## config.mk

```make
export PLATFORM = asap7
export DESIGN_NAME = ring_rr_arbiter
export DESIGN_NICKNAME = d
export VERILOG_FILES = /design/src/rtl/ring_arb_pkg.sv /design/src/rtl/rr_ring_pick.sv /design/src/rtl/ring_rr_arbiter.sv
export SDC_FILE = /design/constraint.sdc
export NUM_CORES = 1
export LEC_CHECK = 0
export BUFFER_PORTS_ARGS = -buffer_cell BUFx2_ASAP7_75t_R
export CAP_MARGIN = 0
export CORE_MARGIN = 1.5
export CORE_UTILIZATION = 32
export CORNER = BC
export CTS_CLUSTER_DIAMETER = 25
export DETAILED_ROUTE_END_ITERATION = 7
export GPL_TIMING_DRIVEN = 1
export HOLD_SLACK_MARGIN = 3.0
export PLACE_DENSITY = 0.61
export SLEW_MARGIN = 25
export SYNTH_ARGS = -nofsm -noshare
export SYNTH_HDL_FRONTEND = slang
export SYNTH_SLANG_ARGS = --single-unit
```

## constraint.sdc

```tcl
# times in ps, capacitances in fF
create_clock -name clk -period 223 [get_ports clk]
set_input_delay 44.6 -clock clk [delete_from_list [all_inputs] [get_ports clk]]
set_output_delay 44.6 -clock clk [all_outputs]
set_load 5 [all_outputs]
```

## src/rtl/ring_arb_pkg.sv

```systemverilog
// rtl/ring_arb_pkg.sv - state type, default sizes and one-hot helpers for the ring arbiter
package ring_arb_pkg;

   localparam int DEF_N        = 4;
   localparam int DEF_MAX_HOLD = 8;
   localparam int MAX_N        = 16;

   typedef enum logic [1:0] {IDLE, BUSY, GAP} arb_state_e;

   function automatic logic [3:0] onehot_to_idx(input logic [MAX_N-1:0] oh);
      logic [3:0] idx;
      idx = '0;
      for (int i = 0; i < MAX_N; i++) begin
         if (oh[i]) idx = idx | 4'(i);
      end
      return idx;
   endfunction

   // Rotate the low n bits left by one; bits at n and above come back zero.
   function automatic logic [MAX_N-1:0] rotl1(input logic [MAX_N-1:0] v, input int n);
      logic [MAX_N-1:0] r;
      r    = {v[MAX_N-2:0], 1'b0};
      r[0] = v[4'(n - 1)];
      if (n < MAX_N) r[4'(n)] = 1'b0;
      return r;
   endfunction

endpackage

```

## src/rtl/rr_ring_pick.sv

```systemverilog
// rtl/rr_ring_pick.sv - combinational first-set search from a one-hot start point, wrapping
module rr_ring_pick
   import ring_arb_pkg::*;
#(
   parameter int N  = DEF_N,
   parameter int IW = $clog2(N)
) (
   input  logic [N-1:0]  req_i,
   input  logic [N-1:0]  ptr_i,
   output logic [N-1:0]  win_oh_o,
   output logic [IW-1:0] win_idx_o,
   output logic          any_o
);

   localparam int W2 = 2 * N;

   logic [W2-1:0] dbl;
   logic [W2-1:0] masked;
   logic [W2-1:0] lowest;

   // The upper copy of req supplies the wrapped-around candidates below ptr.
   always_comb begin
      dbl       = {req_i, req_i};
      masked    = dbl & ~({{N{1'b0}}, ptr_i} - W2'(1));
      lowest    = masked & ((~masked) + W2'(1));
      win_oh_o  = lowest[N-1:0] | lowest[W2-1:N];
      win_idx_o = IW'(onehot_to_idx(MAX_N'(win_oh_o)));
      any_o     = |req_i;
   end

endmodule

```

## src/rtl/ring_rr_arbiter.sv

```systemverilog
// rtl/ring_rr_arbiter.sv - round-robin arbiter with rotating one-hot ring; hold limit under ARB_TIMEOUT_EN
module ring_rr_arbiter
   import ring_arb_pkg::*;
#(
   parameter int N        = DEF_N,
   parameter int MAX_HOLD = DEF_MAX_HOLD
) (
   input  logic                 clk,
   input  logic                 rst,
   input  logic [N-1:0]         req,
   input  logic [N-1:0]         done,
   output logic [N-1:0]         grant,
   output logic                 grant_valid,
   output logic [$clog2(N)-1:0] grant_id,
   output logic                 timeout
);

   localparam int IW = $clog2(N);

   arb_state_e    state_q, state_d;
   logic [N-1:0]  grant_q, grant_d;
   logic [IW-1:0] id_q, id_d;
   logic [N-1:0]  ptr_q, ptr_d;

   logic [N-1:0]  win_oh;
   logic [IW-1:0] win_idx;
   logic          win_any;
   logic          release_req;
   logic          expire;

`ifdef ARB_TIMEOUT_EN
   localparam int HW = $clog2(MAX_HOLD + 1);
   logic [HW-1:0] hold_q, hold_d;
   logic          timeout_q, timeout_d;
`else
   logic [31:0]   unused_max_hold;
   assign unused_max_hold = MAX_HOLD;
`endif

   rr_ring_pick #(.N(N), .IW(IW)) u_pick (
      .req_i     (req),
      .ptr_i     (ptr_q),
      .win_oh_o  (win_oh),
      .win_idx_o (win_idx),
      .any_o     (win_any)
   );

   always_ff @(posedge clk or posedge rst) begin
      if (rst) begin
         state_q   <= IDLE;
         grant_q   <= '0;
         id_q      <= '0;
         ptr_q     <= N'(1);
`ifdef ARB_TIMEOUT_EN
         hold_q    <= '0;
         timeout_q <= 1'b0;
`endif
      end else begin
         state_q   <= state_d;
         grant_q   <= grant_d;
         id_q      <= id_d;
         ptr_q     <= ptr_d;
`ifdef ARB_TIMEOUT_EN
         hold_q    <= hold_d;
         timeout_q <= timeout_d;
`endif
      end
   end

   // Owner is identified through grant_q itself, so non-owner done bits never matter.
   always_comb begin
      release_req = (|(done & grant_q)) | ~(|(req & grant_q));
`ifdef ARB_TIMEOUT_EN
      expire      = (hold_q == HW'(MAX_HOLD));
`else
      expire      = 1'b0;
`endif
      state_d = state_q;
      grant_d = grant_q;
      id_d    = id_q;
      ptr_d   = ptr_q;
`ifdef ARB_TIMEOUT_EN
      hold_d    = hold_q;
      timeout_d = 1'b0;
`endif
      case (state_q)
         IDLE: begin
            if (win_any) begin
               state_d = BUSY;
               grant_d = win_oh;
               id_d    = win_idx;
`ifdef ARB_TIMEOUT_EN
               hold_d  = HW'(1);
`endif
            end
         end
         BUSY: begin
            if (release_req || expire) begin
               state_d = GAP;
               grant_d = '0;
               id_d    = '0;
               ptr_d   = N'(rotl1(MAX_N'(grant_q), N));
`ifdef ARB_TIMEOUT_EN
               timeout_d = expire && !release_req;
`endif
            end else begin
`ifdef ARB_TIMEOUT_EN
               if (hold_q != HW'(MAX_HOLD)) hold_d = hold_q + HW'(1);
`endif
            end
         end
         GAP:     state_d = IDLE;
         default: state_d = IDLE;
      endcase
   end

   always_comb begin
      grant       = grant_q;
      grant_valid = |grant_q;
      grant_id    = id_q;
`ifdef ARB_TIMEOUT_EN
      timeout     = timeout_q;
`else
      timeout     = 1'b0;
`endif
   end

endmodule

```

After elaboration in Yosys (flattened, before gate mapping)
Index checks and enable logic that the tools add are counted.
{ "totals": {"ff_bits": 12, "input_bits": 10, "out_inout_bits": 8, "word_cells": 39} }
{ "op_classes": {"add_sub_neg": 2, "n_eq_ne": 3, "mux": 12, "bitwise": 9, "reduce_logical": 9} }
{ "ops": {"columns": ["operator", "count"], "rows": [
  ["$and 8x8->8", 2],
  ["$not 8->8", 2],
  ["$reduce_or 4->1", 4],
  ["$mux 2", 6],
  ["$add 8x1->8 const B", 1],
  ["$and 4x4->4", 2],
  ["$mux 4", 2],
  ["$pmux 2 s2", 2],
  ["$pmux 4 s2", 1],
  ["$sub 4x1->5 const B", 1],
  ["$or 4x4->4", 1],
  ["$reduce_and 2->1", 2],
  ["$reduce_and 3->1", 1],
  ["$eq 2x1->1 const B", 1],
  ["$logic_not 2->1", 1],
  ["$ne 2x1->1 const B", 1],
  ["$ne 2x2->1 const B", 1],
  ["$reduce_bool 2->1", 1],
  ["$mux 1", 1],
  ["$not 1->1", 1],
  ["$or 1x1->1", 1]
]} }

Logic depth before layout (Yosys ltp)
Gate-level depths: netlist (run 1).
{ "depth": {"ltp_word": 12, "ltp_mapped": 6, "ltp_nobuf": 5} }

Cells and area by module
Synthesis (run 1) repeated with hierarchy kept, for this count alone.
{ "hier_totals": {"cells_unflattened": 96, "area_unflattened_um2": 12.335} }
{ "modules_own_cells": {"columns": ["mod", "instances", "cells_per_inst", "area_per_inst_um2", "seq_area_each_um2"], "rows": [
  ["ring_rr_arbiter", 1, 61, 9.127, 4.549],
  ["rr_ring_pick", 1, 35, 3.208, 0.000]
]} }

Worst setup path before layout (run 1)
No wires, ideal clock.
{ "synth_timing": {"path_kind": "register -> register", "from": "register ptr_q[1]", "to": "register id_q[1], in the netlist grant_id[1]", "setup_ps": 14.8, "arrival_ps": 161.1, "required_ps": 208.2, "slack_ps": 47.2, "stages_incl_launch_ff": 6, "path_buffers": 0, "synth_period_minus_slack_ps": 175.8, "cell_sequence": "DFFASRHQNx1 NAND2x1 OR3x1 AND4x1 AND4x1 AO211x2"} }
{ "synth_between": {"elab_chain_len": 11} }
{ "synth_rtl": {"columns": ["element", "line", "rtl"], "rows": [
  ["from (decl)", "ring_rr_arbiter.sv:23", "logic [N-1:0] ptr_q, ptr_d;"],
  ["from (signal assigned)", "ring_rr_arbiter.sv:62", "ptr_q <= ptr_d;"],
  ["$sub 4x1->5 *", "rr_ring_pick.sv:24", "masked = dbl & ~({{N{1'b0}}, ptr_i} - W2'(1));"],
  ["$not 8->8 *", "rr_ring_pick.sv:24", null],
  ["$and 8x8->8 *", "rr_ring_pick.sv:24", null],
  ["$not 8->8", "rr_ring_pick.sv:25", "lowest = masked & ((~masked) + W2'(1));"],
  ["$add 8x1->8", "rr_ring_pick.sv:25", null],
  ["$and 8x8->8 *", "rr_ring_pick.sv:25", null],
  ["$or 4x4->4 *", "rr_ring_pick.sv:26", "win_oh_o = lowest[N-1:0] | lowest[W2-1:N];"],
  ["$mux 2", "ring_arb_pkg.sv:14", "if (oh[i]) idx = idx | 4'(i);"],
  ["$mux 2 *", "ring_arb_pkg.sv:14", null],
  ["$mux 2 *", "ring_rr_arbiter.sv:88", "if (win_any) begin"],
  ["$pmux 2 s2 *", "ring_rr_arbiter.sv:86", "case (state_q)"],
  ["to (signal assigned)", "ring_rr_arbiter.sv:61", "id_q <= id_d;"],
  ["to (decl)", "ring_rr_arbiter.sv:22", "logic [IW-1:0] id_q, id_d;"]
]} }
Every way passes the cells marked *; elsewhere a longest branch is shown, timed or not. The select of a mux whose other input is x is not followed.
A chain may end at the register's enable or synchronous reset.

Worst setup path after layout (run 1)
{ "layout_timing": {"from": "register ptr_q[1]", "to": "register id_q[0], in the netlist grant_id[0]"} }
{ "layout_between": {"elab_chain_len": 12} }
{ "layout_rtl": {"columns": ["element", "line"], "rows": [
  ["$sub 4x1->5 *", "rr_ring_pick.sv:24"],
  ["$not 8->8 *", "rr_ring_pick.sv:24"],
  ["$and 8x8->8 *", "rr_ring_pick.sv:24"],
  ["$not 8->8", "rr_ring_pick.sv:25"],
  ["$add 8x1->8", "rr_ring_pick.sv:25"],
  ["$and 8x8->8 *", "rr_ring_pick.sv:25"],
  ["$or 4x4->4 *", "rr_ring_pick.sv:26"],
  ["$mux 1", "ring_arb_pkg.sv:14"],
  ["$mux 2", "ring_arb_pkg.sv:14"],
  ["$mux 2 *", "ring_arb_pkg.sv:14"],
  ["$mux 2 *", "ring_rr_arbiter.sv:88"],
  ["$pmux 2 s2 *", "ring_rr_arbiter.sv:86"]
]} }
Marks and branches as above.

==> run_summary.xml, run 1 <==
<?xml version="1.0" encoding="UTF-8"?>
<metrics>
  <group name="drt">
    <metric name="drt_first_iter_violations" unit="">6</metric>
    <metric name="m4_wirelength" unit="um">21</metric>
    <metric name="vias_per_cell" unit="">5.43</metric>
    <metric name="route.detailed.wl_per_inst" unit="um">1.54</metric>
    <metric name="postRouteAntennaNets" unit="">0</metric>
    <metric name="m3RoutedLength" unit="um">113</metric>
    <metric name="drt-m2-wl" unit="um">90</metric>
    <metric name="post-route-drc-count" unit="">0</metric>
    <metric name="drt_first_pass_iters" unit="">2</metric>
    <metric name="drt_wl_total" unit="um">235</metric>
    <metric name="dr_total_vias" unit="">831</metric>
  </group>
  <group name="layout">
    <metric name="area.sequential" unit="sq um">4.55</metric>
    <metric name="nFillCells" unit="">179</metric>
    <metric name="syn2layout_area_growth" unit="%">27.2</metric>
    <metric name="antennaDiodeCount" unit="">0</metric>
    <metric name="layout.cells.most_common" unit="">BUFx2_ASAP7_75t_R</metric>
    <metric name="share_of_layout_cells_above_drive_strength_1" unit="%">33.3</metric>
    <metric name="most-common-layout-cells" unit="">19 x BUFx2_ASAP7_75t_R, 13 x INVx1_ASAP7_75t_R, 12 x DFFASRHQNx1_ASAP7_75t_R, 12 x TIEHIx1_ASAP7_75t_R</metric>
    <metric name="nets" unit="">122</metric>
    <metric name="fin_cells" unit="">153</metric>
    <metric name="multi_input_area" unit="sq um">5.47</metric>
    <metric name="final_design_area_excluding_fillers" unit="sq um">14.2</metric>
  </group>
  <group name="floorplan">
    <metric name="die-area" unit="sq um">79.4</metric>
    <metric name="core-area" unit="sq um">33.4</metric>
    <metric name="rows" unit="">21</metric>
    <metric name="initial_core_util" unit="%">33.5</metric>
    <metric name="top_level_ports" unit="">18</metric>
    <metric name="die_y" unit="um">8.91</metric>
    <metric name="chipWidth" unit="um">8.91</metric>
  </group>
  <group name="grt">
    <metric name="global_route.overflow_total" unit="">0</metric>
    <metric name="grt_max_degree" unit="">13</metric>
    <metric name="wire_length_of_the_first_global_routing_pass" unit="um">382</metric>
    <metric name="grt_pass1_vias" unit="">832</metric>
    <metric name="global_route_usage_over_all_layers" unit="%">3.80</metric>
  </group>
  <group name="critical_path">
    <metric name="critPathMaxFanout" unit="">6</metric>
    <metric name="crit_path_cell_chain" unit="">NAND2x1, OR3x1, AND4x1, AND4x1, AO221x1</metric>
    <metric name="crit_path_class" unit="">flop to flop</metric>
    <metric name="critical_path_required" unit="ps">240</metric>
    <metric name="critical_path.endpoint_type" unit="">flop</metric>
    <metric name="arrival_time_at_the_worst_endpoint" unit="ps">205</metric>
    <metric name="crit_slowest_cell" unit="">DFFASRHQNx1_ASAP7_75t_R</metric>
    <metric name="critPathLaunchType" unit="">flop</metric>
    <metric name="reg2regPathDepth" unit="">5</metric>
    <metric name="crit-reg2reg-capture" unit="">grant_id[0]</metric>
    <metric name="timing.critical_path.mode_cell" unit="">AND4x1_ASAP7_75t_R</metric>
    <metric name="worst-r2r-setup-slack" unit="ps">35</metric>
    <metric name="critical-path-max-stage-delay" unit="ps">58</metric>
    <metric name="reg2reg_from" unit="">ptr_q[1]</metric>
  </group>
  <group name="synth">
    <metric name="post_synth.cell_area_avg" unit="sq um">0.136</metric>
    <metric name="synthDistinctLibCells" unit="">30</metric>
    <metric name="syn-instance-count" unit="">82</metric>
    <metric name="mappedNetlistArea" unit="sq um">11.2</metric>
    <metric name="ys_warn_count" unit="">1</metric>
    <metric name="yosys_most_used_dff" unit="">DFFASRHQNx1_ASAP7_75t_R</metric>
    <metric name="seq_area_frac_synth" unit="%">40.7</metric>
    <metric name="yosys_register_bits" unit="">12</metric>
    <metric name="synth-async-reset-ratio" unit="%">100</metric>
  </group>
  <group name="timing">
    <metric name="finalHoldViolations" unit="">0</metric>
    <metric name="timing.final.setup_violations" unit="">0</metric>
    <metric name="setup_total_negative_slack" unit="ps">0</metric>
    <metric name="finalClockSkew" unit="ps">2.18</metric>
    <metric name="grt_setup_unrepaired" unit="">no</metric>
    <metric name="slew_viol_final" unit="">0</metric>
    <metric name="max_freq" unit="MHz">5330</metric>
    <metric name="period_utilisation_layout" unit="%">84.2</metric>
    <metric name="timing.final.crit_period" unit="ps">188</metric>
    <metric name="worst_relative_slew_slack" unit="%">76.7</metric>
    <metric name="worst_pin_slew" unit="ps">74.5</metric>
    <metric name="hold-worst-slack" unit="ps">27.5</metric>
  </group>
  <group name="power">
    <metric name="cellPowerDensity" unit="mW/mm^2">45100</metric>
    <metric name="power_leakage" unit="nW">6.63</metric>
    <metric name="max-vdd-ir-drop" unit="V">0.0212</metric>
    <metric name="totalPowerFinal" unit="mW">0.642</metric>
  </group>
  <group name="clock_tree">
    <metric name="cts.sink_count" unit="">12</metric>
    <metric name="cts_root_buf" unit="">BUFx2_ASAP7_75t_R</metric>
    <metric name="cts_resized" unit="">0</metric>
    <metric name="cts.path.max_buffers" unit="">2</metric>
    <metric name="clk_latency" unit="ps">31</metric>
    <metric name="cts.clk_slew.worst_paths" unit="ps">18</metric>
    <metric name="tritoncts" unit="">done</metric>
    <metric name="cts_hold_buf" unit="">0</metric>
    <metric name="cts_htree_levels" unit="">1</metric>
    <metric name="tritoncts_buffer_count" unit="">3</metric>
    <metric name="number_of_post_cts_setup_repair_buffers" unit="">0</metric>
  </group>
  <group name="min_path">
    <metric name="min_path_type" unit="">input port to async pin</metric>
  </group>
  <group name="run_status">
    <metric name="outcome" unit="">finished clean</metric>
  </group>
  <group name="place">
    <metric name="place.gp.congestion" unit="">0.471</metric>
    <metric name="place.detailed.instances" unit="">149</metric>
    <metric name="place.port_buffers" unit="">16</metric>
    <metric name="detailed_place.area" unit="sq um">13.8</metric>
    <metric name="dp.final_hpwl" unit="um">196</metric>
  </group>
  <group name="flow_run">
    <metric name="drv.max_cap_violation_count" unit="">0</metric>
  </group>
</metrics>
routing by layer:
metal,vias up,track usage [%],share of wire [%]
M4,13,1.35,8.9
M5,0,1.34,4.3
M2,442,8.15,38
M3,46,7.64,48
M7,-,0,0
M1,330,-,-
M6,0,0,0
cell type report:
class	count	area share, %
clock buffers	4	2.77
flip-flops and latches	12	32.0
repair buffers	16	8.20
well taps	42	8.61
multi-input cells	49	38.4
tie cells	13	4.00
inverters	17	6.05
how the worst max path moves through the flow:
stage          startpoint           to  slack [ps]  cells past startpoint
2_1_floorplan    ptr_q[1]  grant_id[1]          47                      5
3_3_place_gp     ptr_q[1]  grant_id[1]          40                      5
3_5_place_dp     ptr_q[1]  grant_id[1]          39                      5
4_1_cts          ptr_q[1]  grant_id[0]          36                      5
5_1_grt          ptr_q[1]  grant_id[0]          31                      5
6_report         ptr_q[1]  grant_id[0]          35                      5
cell usage after synthesis (2+ instances only):
library cell / n / area [sq um]
AND3x1_ASAP7_75t_R: 4 / 0.350
INVx1_ASAP7_75t_R: 13 / 0.569
OR3x1_ASAP7_75t_R: 5 / 0.437
XNOR2x2_ASAP7_75t_R: 2 / 0.321
AO21x1_ASAP7_75t_R: 5 / 0.437
AO32x1_ASAP7_75t_R: 2 / 0.233
AO22x1_ASAP7_75t_R: 2 / 0.262
AND4x1_ASAP7_75t_R: 4 / 0.408
NAND2x1_ASAP7_75t_R: 4 / 0.350
OR4x1_ASAP7_75t_R: 2 / 0.204
DFFASRHQNx1_ASAP7_75t_R: 12 / 4.55
INVx3_ASAP7_75t_R: 2 / 0.146
OA21x2_ASAP7_75t_R: 5 / 0.510
AO221x1_ASAP7_75t_R: 2 / 0.292
AOI22x1_ASAP7_75t_R: 2 / 0.292
NAND3x1_ASAP7_75t_R: 2 / 0.321
kinds of logic after synthesis:
logic type / count (synthesis) / share of synthesized area, %
AOI/OAI and AO/OA: 23 / 24.3
xor gates and xnor gates: 2 / 2.87
adders and majority gates: 1 / 1.17
buffers and inverters: 19 / 9.65
DFF: 12 / 40.7
other: 2 / 0.782
and+or+nand+nor: 23 / 20.6
through the flow:
stage          worst slack (ps)  utilization [%]
3_5_place_dp               38.7             41.5
3_3_place_gp               40.5             41.5
6_report                   35.3             42.6
2_1_floorplan              47.2                -
5_1_grt                    30.9             42.6
4_1_cts                    36.1             42.6
flip-flops by register name, summed over array words and instances, names as in the netlist:
signal	cells
grant_id	2
state_q	2
grant	4
ptr_q	4
power by group:
part           internal [mW]  total [mW]  switching (mW)
combinational          0.182       0.395           0.214
sequential             0.135       0.181          0.0458
clock                 0.0381      0.0663          0.0282
total                  0.355       0.642           0.288
critical path: cells and delay by family (launching register included):
kind | cells | cell delay (ps)
AOI/OAI and AO/OA | 1 | 19
and+or+nand+nor | 4 | 96
DFF | 1 | 58
Note: power is estimated with default switching activity, not from simulation.
==> run 2: changes to the inputs <==
PLACE_DENSITY = 0.63   (was 0.61)
clock period = 150 ps   (was 223 ps; I/O delays follow)
==> run_summary.xml, run 2 (synthesis results as in run 1) <==
<?xml version="1.0" encoding="UTF-8"?>
<metrics>
  <group name="clock_tree">
    <metric name="cts.sink_count" unit="">12</metric>
    <metric name="cts.path.max_buffers" unit="">2</metric>
    <metric name="cts_htree_levels" unit="">1</metric>
    <metric name="clk_latency" unit="ps">30</metric>
    <metric name="cts.clk_slew.worst_paths" unit="ps">16</metric>
    <metric name="tritoncts" unit="">done</metric>
    <metric name="tritoncts_buffer_count" unit="">3</metric>
    <metric name="cts_hold_buf" unit="">0</metric>
    <metric name="cts_root_buf" unit="">BUFx2_ASAP7_75t_R</metric>
  </group>
  <group name="run_status">
    <metric name="outcome" unit="">complete, but fails checks</metric>
    <metric name="violated_checks" unit="">setup timing</metric>
  </group>
  <group name="critical_path">
    <metric name="reg2regPathDepth" unit="">5</metric>
    <metric name="category_of_cells_accounting_for_the_largest_share_of_critical_path_delay" unit="">simple AND/OR/NAND/NOR gates</metric>
    <metric name="critical_path_required" unit="ps">168</metric>
    <metric name="crit_path_class" unit="">flop to flop</metric>
    <metric name="critPathLaunchType" unit="">flop</metric>
    <metric name="critical_path.endpoint_type" unit="">flop</metric>
    <metric name="timing.critical_path.from" unit="">ptr_q[1]</metric>
    <metric name="crit_path_cell_chain" unit="">AO21x1, NAND2x1, AND4x1, AND4x1, AO211x2</metric>
    <metric name="worst-r2r-setup-slack" unit="ps">-30</metric>
    <metric name="critical-path-max-stage-delay" unit="ps">58</metric>
    <metric name="arrival_time_at_the_worst_endpoint" unit="ps">199</metric>
    <metric name="critical_path_cell_count" unit="">5</metric>
    <metric name="crit_slowest_cell" unit="">DFFASRHQNx1_ASAP7_75t_R</metric>
    <metric name="timing.critical_path.mode_cell" unit="">AND4x1_ASAP7_75t_R</metric>
    <metric name="setup.worst_path.end" unit="">grant_id[1]</metric>
    <metric name="crit-reg2reg-capture" unit="">grant_id[1]</metric>
    <metric name="path_buf_inv" unit="">0</metric>
    <metric name="reg2reg_from" unit="">ptr_q[1]</metric>
    <metric name="critPathMaxFanout" unit="">6</metric>
  </group>
  <group name="drt">
    <metric name="postRouteAntennaNets" unit="">0</metric>
    <metric name="drt-m2-wl" unit="um">92</metric>
    <metric name="route.detailed.wl_per_inst" unit="um">1.50</metric>
    <metric name="drt_first_iter_violations" unit="">31</metric>
    <metric name="route.top_layer_used" unit="">M5</metric>
    <metric name="dr_total_vias" unit="">941</metric>
    <metric name="drt_wl_total" unit="um">256</metric>
    <metric name="m4_wirelength" unit="um">30</metric>
    <metric name="drt_first_pass_iters" unit="">2</metric>
    <metric name="post-route-drc-count" unit="">0</metric>
    <metric name="vias_per_cell" unit="">5.50</metric>
    <metric name="m3RoutedLength" unit="um">122</metric>
  </group>
  <group name="power">
    <metric name="combinationalPowerShare" unit="%">71.0</metric>
    <metric name="pwr-share-clk" unit="%">5.9</metric>
    <metric name="max-vdd-ir-drop" unit="V">0.0357</metric>
    <metric name="sw_frac_of_total" unit="%">41.8</metric>
    <metric name="power_report.internal_total" unit="mW">0.640</metric>
    <metric name="cellPowerDensity" unit="mW/mm^2">68700</metric>
    <metric name="power_leakage" unit="nW">8.50</metric>
    <metric name="power_switching" unit="mW">0.459</metric>
    <metric name="totalPowerFinal" unit="mW">1.10</metric>
    <metric name="seqPwrFrac" unit="%">23.0</metric>
  </group>
  <group name="grt">
    <metric name="grt_pass1_vias" unit="">889</metric>
    <metric name="global_route.overflow_total" unit="">0</metric>
    <metric name="global_route_usage_over_all_layers" unit="%">4.04</metric>
    <metric name="wire_length_of_the_first_global_routing_pass" unit="um">405</metric>
    <metric name="grt_max_degree" unit="">13</metric>
  </group>
  <group name="layout">
    <metric name="share_of_layout_cells_above_drive_strength_1" unit="%">42.6</metric>
    <metric name="nFillCells" unit="">195</metric>
    <metric name="layout.cells.most_common" unit="">BUFx3_ASAP7_75t_R</metric>
    <metric name="nets" unit="">141</metric>
    <metric name="antennaDiodeCount" unit="">0</metric>
    <metric name="most-common-layout-cells" unit="">18 x BUFx3_ASAP7_75t_R, 16 x BUFx2_ASAP7_75t_R, 13 x INVx1_ASAP7_75t_R, 12 x DFFASRHQNx1_ASAP7_75t_R, 12 x TIEHIx1_ASAP7_75t_R</metric>
    <metric name="syn2layout_area_growth" unit="%">43.0</metric>
  </group>
  <group name="timing">
    <metric name="period_utilisation_layout" unit="%">120</metric>
    <metric name="worst_pin_slew" unit="ps">76.5</metric>
    <metric name="finalClockSkew" unit="ps">1.55</metric>
    <metric name="worst_relative_slew_slack" unit="%">76.1</metric>
    <metric name="timing.final.crit_period" unit="ps">180</metric>
    <metric name="fin_ws" unit="ps">-30.4</metric>
    <metric name="hold-worst-slack" unit="ps">14.7</metric>
    <metric name="finalHoldViolations" unit="">0</metric>
    <metric name="max_freq" unit="MHz">5540</metric>
    <metric name="slew_viol_final" unit="">0</metric>
    <metric name="timing.final.setup_violations" unit="">13</metric>
    <metric name="grt_setup_unrepaired" unit="">yes</metric>
  </group>
  <group name="place">
    <metric name="detailedPlace.worstSlack" unit="ps">-30.6</metric>
    <metric name="place.port_buffers" unit="">16</metric>
    <metric name="dp.final_hpwl" unit="um">215</metric>
    <metric name="place.gp.congestion" unit="">0.477</metric>
  </group>
  <group name="floorplan">
    <metric name="rows" unit="">21</metric>
    <metric name="initial_core_util" unit="%">33.5</metric>
    <metric name="top_level_ports" unit="">18</metric>
    <metric name="core-area" unit="sq um">33.4</metric>
    <metric name="die-area" unit="sq um">79.4</metric>
    <metric name="die_y" unit="um">8.91</metric>
    <metric name="chipWidth" unit="um">8.91</metric>
  </group>
  <group name="min_path">
    <metric name="min_path_type" unit="">input port to async pin</metric>
  </group>
  <group name="flow_run">
    <metric name="drv.max_cap_violation_count" unit="">0</metric>
  </group>
</metrics>
[run 2: changes by cell type in the layout (fill, tap and decap cells not counted), sizes merged]
cell | before | now
BUF | 20 | 38
[run 2: layout make-up]
class / count / area [sq um] / area share (%)
Multi-Input combinational cell: 49 / 5.47 / 34.2
Tap cell: 42 / 1.22 / 7.66
Sequential cell: 12 / 4.55 / 28.4
Timing Repair Buffer: 35 / 3.11 / 19.4
Tie cell: 13 / 0.569 / 3.56
Clock buffer: 3 / 0.219 / 1.37
Inverter: 17 / 0.860 / 5.38
[run 2: power groups by stage]
stage                     logic (mW)  registers [mW]  clock network, mW
after detailed placement       0.715           0.260                  0
after global routing           0.806           0.257             0.0698
after CTS                      0.771           0.254             0.0663
after floorplan                0.516           0.266                  0
after global placement         0.712           0.259                  0
final                          0.780           0.253             0.0653
[run 2: how the worst min path moves through the flow]
stage               from  endpoint  slack, ps  cells past startpoint
floorplan            rst  grant[0]         32                      1
global placement     rst  grant[2]         48                      2
detailed placement   rst  grant[1]         48                      2
CTS                  rst  grant[3]         15                      2
global route         rst  grant[0]         16                      2
finish               rst  grant[3]         15                      2
[run 2: layer usage]
| layer | GRT usage (%) | vias up |
|---|---|---|
| M3 | 8.11 | 51 |
| M4 | 1.56 | 11 |
| M5 | 1.55 | 0 |
| M7 | 0 | - |
| M2 | 8.50 | 512 |
| M6 | 0 | 0 |
| M1 | - | 367 |
[run 2: per-stage QoR]
stage | std cells | utilization, % | TNS, ps | instance area, sq um
2_1_floorplan | 93 | - | -185 | 11.7
3_3_place_gp | 165 | 45.7 | -155 | 15.2
3_5_place_dp | 165 | 45.7 | -168 | 15.2
4_1_cts | 170 | 47.7 | -214 | 15.9
5_1_grt | 171 | 47.9 | -292 | 16.0
6_report | 171 | 47.9 | -225 | 16.0
[run 2: repair_timing]
action	in CTS	in global routing
setup endpoints to repair	14	14
setup buffers	2	3
resized for setup	9	2
pin swaps	5	5
